==> src/rtl/pipe_stage_reg.sv <==
// Pipeline stage register with valid bit, ready/valid handshake, optional
// one-entry skid buffer, hazard stall/flush and a saturating flush-drop counter.
// All state changes on the falling clock edge, like the other stage latches.
module pipe_stage_reg #(
  parameter int               WIDTH  = 32,
  parameter logic [WIDTH-1:0] BUBBLE = {WIDTH{1'b0}},
  parameter int               SKID   = 1,
  parameter int               CNT_W  = 8
) (
  input  logic             clk,
  input  logic             reset,
  input  logic             stall,
  input  logic             flush,
  input  logic             in_valid,
  input  logic [WIDTH-1:0] in_data,
  output logic             in_ready,
  output logic             out_valid,
  output logic [WIDTH-1:0] out_data,
  input  logic             out_ready,
  output logic [1:0]       occupancy,
  output logic [CNT_W-1:0] drop_count
);

  // State encoding doubles as the entry count.
  typedef enum logic [1:0] {
    ST_EMPTY = 2'd0,
    ST_FULL  = 2'd1,
    ST_SKID  = 2'd2
  } state_t;

  state_t           r_state;
  logic [WIDTH-1:0] r_main;
  logic [WIDTH-1:0] r_skid;
  logic             r_in_ready;
  logic [CNT_W-1:0] r_drop;

  state_t           w_state_nxt;
  logic [WIDTH-1:0] w_main_nxt;
  logic [WIDTH-1:0] w_skid_nxt;
  logic             w_in_ready;
  logic             w_enq;
  logic             w_deq;

  // Saturating add of the number of discarded entries; never wraps.
  function automatic logic [CNT_W-1:0] sat_add(input logic [CNT_W-1:0] a,
                                               input logic [1:0]       b);
    logic [CNT_W:0] s;
    s = {1'b0, a} + (CNT_W + 1)'(b);
    if (s[CNT_W]) return {CNT_W{1'b1}};
    return s[CNT_W-1:0];
  endfunction

  // Handshake: with the skid buffer in_ready comes straight from a flop;
  // without it, a full stage can accept only while it is draining.
  always_comb begin
    w_in_ready = r_in_ready;
    if (SKID == 0) w_in_ready = ~out_valid | (out_ready & ~stall);
    w_enq = in_valid & w_in_ready;
    w_deq = out_valid & out_ready & ~stall & ~flush;
  end

  // Next-state and next-payload selection; flush overrides every transfer.
  always_comb begin
    w_state_nxt = r_state;
    w_main_nxt  = r_main;
    w_skid_nxt  = r_skid;
    if (flush) begin
      w_state_nxt = ST_EMPTY;
      w_main_nxt  = BUBBLE;
      w_skid_nxt  = BUBBLE;
    end else begin
      case (r_state)
        ST_EMPTY: begin
          if (w_enq) begin
            w_state_nxt = ST_FULL;
            w_main_nxt  = in_data;
          end
        end
        ST_FULL: begin
          if (w_enq && w_deq) begin
            w_main_nxt = in_data;
          end else if (w_deq) begin
            w_state_nxt = ST_EMPTY;
            w_main_nxt  = BUBBLE;
          end else if (w_enq && (SKID != 0)) begin
            w_state_nxt = ST_SKID;
            w_skid_nxt  = in_data;
          end
        end
        ST_SKID: begin
          // in_ready is low here, so the skid entry drains before any new input.
          if (w_deq) begin
            w_state_nxt = ST_FULL;
            w_main_nxt  = r_skid;
            w_skid_nxt  = BUBBLE;
          end
        end
        default: begin
          w_state_nxt = ST_EMPTY;
          w_main_nxt  = BUBBLE;
          w_skid_nxt  = BUBBLE;
        end
      endcase
    end
  end

  // Stage register: reset wins over flush and clears the counter without counting.
  always_ff @(negedge clk) begin
    if (reset) begin
      r_state    <= ST_EMPTY;
      r_main     <= BUBBLE;
      r_skid     <= BUBBLE;
      r_in_ready <= 1'b1;
      r_drop     <= '0;
    end else begin
      r_state    <= w_state_nxt;
      r_main     <= w_main_nxt;
      r_skid     <= w_skid_nxt;
      r_in_ready <= (w_state_nxt != ST_SKID);
      if (flush) r_drop <= sat_add(r_drop, occupancy);
    end
  end

  assign in_ready   = w_in_ready;
  assign out_valid  = (r_state != ST_EMPTY);
  assign out_data   = r_main;
  assign occupancy  = r_state;
  assign drop_count = r_drop;

endmodule

==> config.mk <==
export PLATFORM = asap7
export DESIGN_NAME = pipe_stage_reg
export DESIGN_NICKNAME = d
export VERILOG_FILES = /design/src/rtl/pipe_stage_reg.sv
export SDC_FILE = /design/constraint.sdc
export NUM_CORES = 1
export LEC_CHECK = 0
export CORE_MARGIN = 1
export CORE_UTILIZATION = 45
export CORNER = BC
export DETAILED_ROUTE_END_ITERATION = 10
export DONT_BUFFER_PORTS = 1
export PLACE_DENSITY = 0.69
export SYNTH_ARGS = -nofsm -noshare
export SYNTH_HDL_FRONTEND = slang
export SYNTH_SLANG_ARGS = --single-unit
==> constraint.sdc <==
# times in ps, capacitances in fF
create_clock -name clk -period 190 [get_ports clk]
set_clock_uncertainty 15 [all_clocks]
set_input_delay 9.5 -clock clk [delete_from_list [all_inputs] [get_ports clk]]
set_output_delay 9.5 -clock clk [all_outputs]
set_load 1 [all_outputs]
==> results of run 1 <==
==> per-layer routing <==
layer | track usage (%) | routed length (um) | up-vias
M7 | 0 | 0 | -
M6 | 0 | 0 | 0
M5 | 3.489 | 63 | 0
M4 | 4.001 | 164 | 65
M3 | 18.51 | 708 | 309
M2 | 21.31 | 570 | 2716
M1 | - | - | 1926
==> synthesized netlist by cell type (all sizes together) <==
cell / number / share of area (%)
OA211: 2 / 0.37
AND3: 4 / 0.57
NOR3: 3 / 0.76
AOI21: 4 / 0.74
AND4: 4 / 0.67
OR3: 69 / 9.5
AO221: 32 / 7.4
FA: 1 / 0.32
NOR2: 2 / 0.28
NAND2: 6 / 0.83
AO21: 32 / 4.4
OA21: 4 / 0.64
OR5: 32 / 5.9
BUF: 54 / 7.4
INV: 80 / 5.7
XNOR2: 3 / 0.76
OR2: 4 / 0.69
DFFLQN: 75 / 34
OAI22: 1 / 0.23
OA31: 2 / 0.69
OAI21: 34 / 6.3
OR4: 3 / 0.48
AOI211: 1 / 0.28
AOI221: 32 / 10
AND2: 3 / 0.41
==> worst max-delay path: stages (launching register included) <==
cell and delay (ps):
DFFLQNx1 46, BUFx6f 20, NAND2x2 10
==> power breakdown <==
group | internal [uW] | switching (uW) | total (uW)
registers | 610 | 9.81 | 620
clock network | 244 | 203 | 448
logic | 127 | 133 | 259
total | 981 | 346 | 1330
==> cell families after synthesis <==
family | Yosys count | share of synthesized area, %
AOI/OAI and AO/OA | 144 | 31.26
DFF | 75 | 34.48
adders and majority gates | 1 | 0.3218
buffers and inverters | 134 | 13.06
and+or+nand+nor | 130 | 20.11
xor gates and xnor gates | 3 | 0.7586
==> how the worst max path moves through the flow <==
stage / to / slack (ps) / from / cells after the start
2_1_floorplan: drop_count[6]$_SDFFE_NP0P_ / -36 / flush / 5
3_3_place_gp: r_skid[24]$_SDFFE_NP0P_ / -42 / flush / 5
3_5_place_dp: r_skid[27]$_SDFFE_NP0P_ / -43 / flush / 5
4_1_cts: out_valid / -58 / occupancy[0]$_SDFF_NP0_ / 2
5_1_grt: out_valid / -63 / occupancy[0]$_SDFF_NP0_ / 2
6_report: out_valid / -57 / occupancy[0]$_SDFF_NP0_ / 2
==> per-stage QoR <==
stage | std cells | utilization (%)
after floorplan | 487 | -
after global placement | 571 | 49.58
after detailed placement | 571 | 49.58
after CTS | 635 | 55.04
after global routing | 645 | 55.94
final | 645 | 55.94
==> sequential cells by signal (all words and copies together) (netlist names) <==
| signal | flops |
|---|---|
| out_data | 32 |
| in_ready | 1 |
| r_skid | 32 |
| occupancy | 2 |
| drop_count | 8 |
==> final cells by class <==
class / instances / area share, %
clock buffers: 15 / 2.449
inverters: 80 / 5.885
multi-input cells: 278 / 44.12
flip-flops and latches: 75 / 28.47
well taps: 86 / 3.265
repair buffers: 111 / 15.81
==> what timing repair did <==
action                                  CTS  global route
gates cloned                             12             0
pin swaps                                64             5
gates resized for setup                  47            10
setup buffers                            37            10
endpoints found under the setup margin  112           119
==> flow_metrics.tcl, run 1 <==
set metrics [dict create \
    run_status "complete, but fails checks" \
    violations "setup timing" \
    cts_tree "done" \
    first_iter_violations 111 \
    dieArea_um2 192.4 \
    clkLatencyLatePin_ps 49 \
    final_nets 594 \
    synth.distinct_cells 34 \
    numCtsBuffers 9 \
    via_count 5016 \
    reg2reg_to "out_data[19]$_SDFFE_NP0P_" \
    die_h_um 13.87 \
    drc_errors 0 \
    slew-limit-headroom_pct 81.15 \
    rsz0062_at_grt "yes" \
    holdCritStartpoint "out_data[19]$_SDFFE_NP0P_" \
    cp-end-kind "primary output" \
    routedWlPerCell_um 2.336 \
    p_total_uw 1327 \
    place_congestion 0.5441 \
    peakVddDrop_v 0.005799 \
    areaGrowthSynthToFinish_pct 21.10 \
    drt_wl_total_um 1507 \
    synthCells 487 \
    synth_seq_cells 75 \
    first_pass_iters 4 \
    drv_slew 0 \
    clkTransAtPathRegs_ps 16 \
    post_synth.cell_area_avg_um2 0.1302 \
    fin_tns_setup_ps -3174 \
    drv_cap 0 \
    power.density_nw_per_um2 17280 \
    ctsHoldBuffers 0 \
    place_ws_ps -42.63 \
    cts-root-buf "BUFx4" \
    dp_hpwl_um 991.3 \
    setup_ws_ps -57.03 \
    grtUsageTotal_pct 9.640 \
    setup_viol 116 \
    hold_viol 0 \
    tightest_slew_ps 60.31 \
    path_max_fanout 5 \
    layout_commonest_cell "DFFLQNx1" \
    cts-htree-levels 3 \
    placementRows 43 \
    timing.rr.start "occupancy[1]$_SDFF_NP0_" \
    worstPathRequired_ps 166 \
    yosysWarnings 1 \
    core_area_um2 137.3 \
    seq_area_frac_synth_pct 34.48 \
    crit_type "reg2out" \
    grt_max_degree 41 \
    grt_pass1_wl_um 2367 \
    holdPathStages 1 \
    p_leak_uw 0.05058 \
    final-seq-area_um2 21.87 \
    placed_cell_area_um2 68.07 \
    synth_nets 526 \
    start_kind "flip-flop" \
    final_cell_mix "DFFLQNx1, INVx1, OR3x1, BUFx3, BUFx6f" \
    holdPathEnd "out_data[19]$_SDFFE_NP0P_" \
    layout-drive-gt1-share_pct 29.52 \
    arrival_ps 223 \
    cts.sinks 75 \
    grt_pass1_vias 4670 \
    clk_path_buf_depth 2 \
    detail-route-antenna-nets 0 \
    antenna_cells 0 \
    vias_per_cell 7.777 \
    min_path_type "reg2reg" \
    nFillCells 699 \
    grt-ovfl-total 0 \
    multi_input_area_um2 33.88 \
    io_pins 82 \
    hold_slack_ps 27.91 \
    die_x_um 13.87 \
    port_buffers 0 \
    reg2regPathDepth 8 \
    postLayoutCellArea_um2 76.81 \
    syn_area_um2 63.42 \
    ff2ff_setup_slack_ps -30 \
    initial_core_util_pct 46.19 \
]
Power figures use the tool's default switching activity.
==> run 2: changes to the inputs <==
--- a/config.mk
+++ b/config.mk
@@ -11,6 +11,7 @@
 export DETAILED_ROUTE_END_ITERATION = 10
 export DONT_BUFFER_PORTS = 1
 export PLACE_DENSITY = 0.69
+export SETUP_SLACK_MARGIN = 20.0
 export SYNTH_ARGS = -nofsm -noshare
 export SYNTH_HDL_FRONTEND = slang
 export SYNTH_SLANG_ARGS = --single-unit
==> run 2 against run 1 <==
The run still ends with setup timing unresolved. First-iteration DRC count increased by 2.7%. Register-to-register slack improved by 6 ps. Combinational power increased by 2%. Worst hold slack about the same. Global-route usage increased by 0.083 points. Sequential cell count unchanged. Via count increased by 1.9%. Largest cell class unchanged.
==> flow_metrics.tcl, run 2 (same netlist as run 1, synthesis figures left out) <==
set metrics [dict create \
    drt_wl_total_um 1514 \
    final_cells 646 \
    fin_tns_setup_ps -2549 \
    grt-ovfl-total 0 \
    min_path_type "reg2reg" \
    clk_path_buf_depth 2 \
    final_nets 595 \
    cts-htree-levels 3 \
    ff2ff_setup_slack_ps -24 \
    dpl.cell_count 571 \
    drc_errors 0 \
    arrival_ps 223 \
    ctsHoldBuffers 0 \
    power.density_nw_per_um2 17260 \
    grt_pass1_vias 4674 \
    antenna_cells 0 \
    layout_commonest_cell "DFFLQNx1" \
    die_h_um 13.87 \
    vias_per_cell 7.912 \
    drv_cap 0 \
    placed_cell_area_um2 68.07 \
    via_count 5111 \
    holdPathStages 1 \
    final_util_pct 56.37 \
    detail-route-antenna-nets 0 \
    numCtsBuffers 9 \
    peakVddDrop_v 0.005848 \
    placementRows 43 \
    first_pass_iters 4 \
    critPathLaunch "occupancy[0]$_SDFF_NP0_" \
    areaGrowthSynthToFinish_pct 22.02 \
    die_x_um 13.87 \
    grt_max_degree 41 \
    initial_core_util_pct 46.19 \
    p_leak_uw 0.05124 \
    final_cell_mix "DFFLQNx1, INVx1, OR3x1, BUFx3, BUFx6f" \
    layout-drive-gt1-share_pct 29.64 \
    drv_slew 0 \
    crit_type "reg2out" \
    rsz0062_at_grt "yes" \
    slew-limit-headroom_pct 83.26 \
    first_iter_violations 114 \
    setup_ws_ps -57.35 \
    cts.sinks 75 \
    dp_hpwl_um 991.3 \
    cp-end-kind "primary output" \
    postLayoutCellArea_um2 77.39 \
    cts-root-buf "BUFx4" \
    setup_viol 116 \
    reg2regPathDepth 7 \
    timing.rr.start "occupancy[0]$_SDFF_NP0_" \
    violations "setup timing" \
    clkLatencyLatePin_ps 49 \
    path_max_fanout 5 \
    grt_pass1_wl_um 2389 \
    tightest_slew_ps 53.57 \
    cts_tree "done" \
    reg2reg_to "drop_count[6]$_SDFFE_NP0P_" \
    grtUsageTotal_pct 9.723 \
    critical_path.endpoint "out_valid" \
    io_pins 82 \
    run_status "complete, but fails checks" \
    dieArea_um2 192.4 \
    start_kind "flip-flop" \
    worstPathRequired_ps 166 \
    port_buffers 0 \
    core_area_um2 137.3 \
    holdCritStartpoint "out_data[16]$_SDFFE_NP0P_" \
    clkTransAtPathRegs_ps 16 \
    hold_viol 0 \
    routedWlPerCell_um 2.344 \
    place_congestion 0.5441 \
]
[run 2: power by group]
part	total (uW)	internal [uW]	leakage [uW]	switching [uW]
clock	451	245	0.00154	206
combinational	265	132	0.0374	134
sequential	620	610	0.0123	9.84
[run 2: worst min path at each step]
stage	endpoint	slack, ps
6_report	out_data[16]$_SDFFE_NP0P_	28
5_1_grt	out_data[16]$_SDFFE_NP0P_	30
4_1_cts	out_data[16]$_SDFFE_NP0P_	28
3_5_place_dp	out_data[16]$_SDFFE_NP0P_	28
3_3_place_gp	out_data[7]$_SDFFE_NP0P_	28
2_1_floorplan	out_data[23]$_SDFFE_NP0P_	27
[run 2: worst max-delay path, stage by stage, from the launching register on]
cell	delay, ps
DFFLQNx1	46
BUFx6f	20
NAND2x2	11
[run 2: metrics by stage]
stage               hold WS [ps]  worst slack [ps]  power, uW
floorplan                  26.84            -35.59      832.1
global placement           28.25            -41.91      844.0
detailed placement         27.70            -42.63      845.9
CTS                        28.11            -57.55       1333
global route               29.61            -62.79       1369
finish                     27.95            -57.35       1336
[run 2: area by class of cell]
type / count / area [um^2]
inverter: 80 / 4.520
clock buffer: 15 / 1.881
tap: 86 / 2.508
multi-input combinational: 278 / 33.88
timing repair buffer: 112 / 12.73
fill: 692 / 59.91
sequential: 75 / 21.87
[run 2: per-layer routing]
metal	track usage, %	wire [um]	part of all wire [%]	vias up
M2	21.55	560	37	2759
M6	0	0	0	0
M1	-	-	-	1928
M5	3.275	59	3.9	0
M7	0	0	0	-
M3	18.86	716	47	364
M4	3.960	177	12	60
[run 2: what timing repair did]
item                                    CTS  global route
resized for setup                        56             7
cloned                                   12             0
endpoints found under the setup margin  119           119
pin swaps                                64            14
setup buffers                            40             8
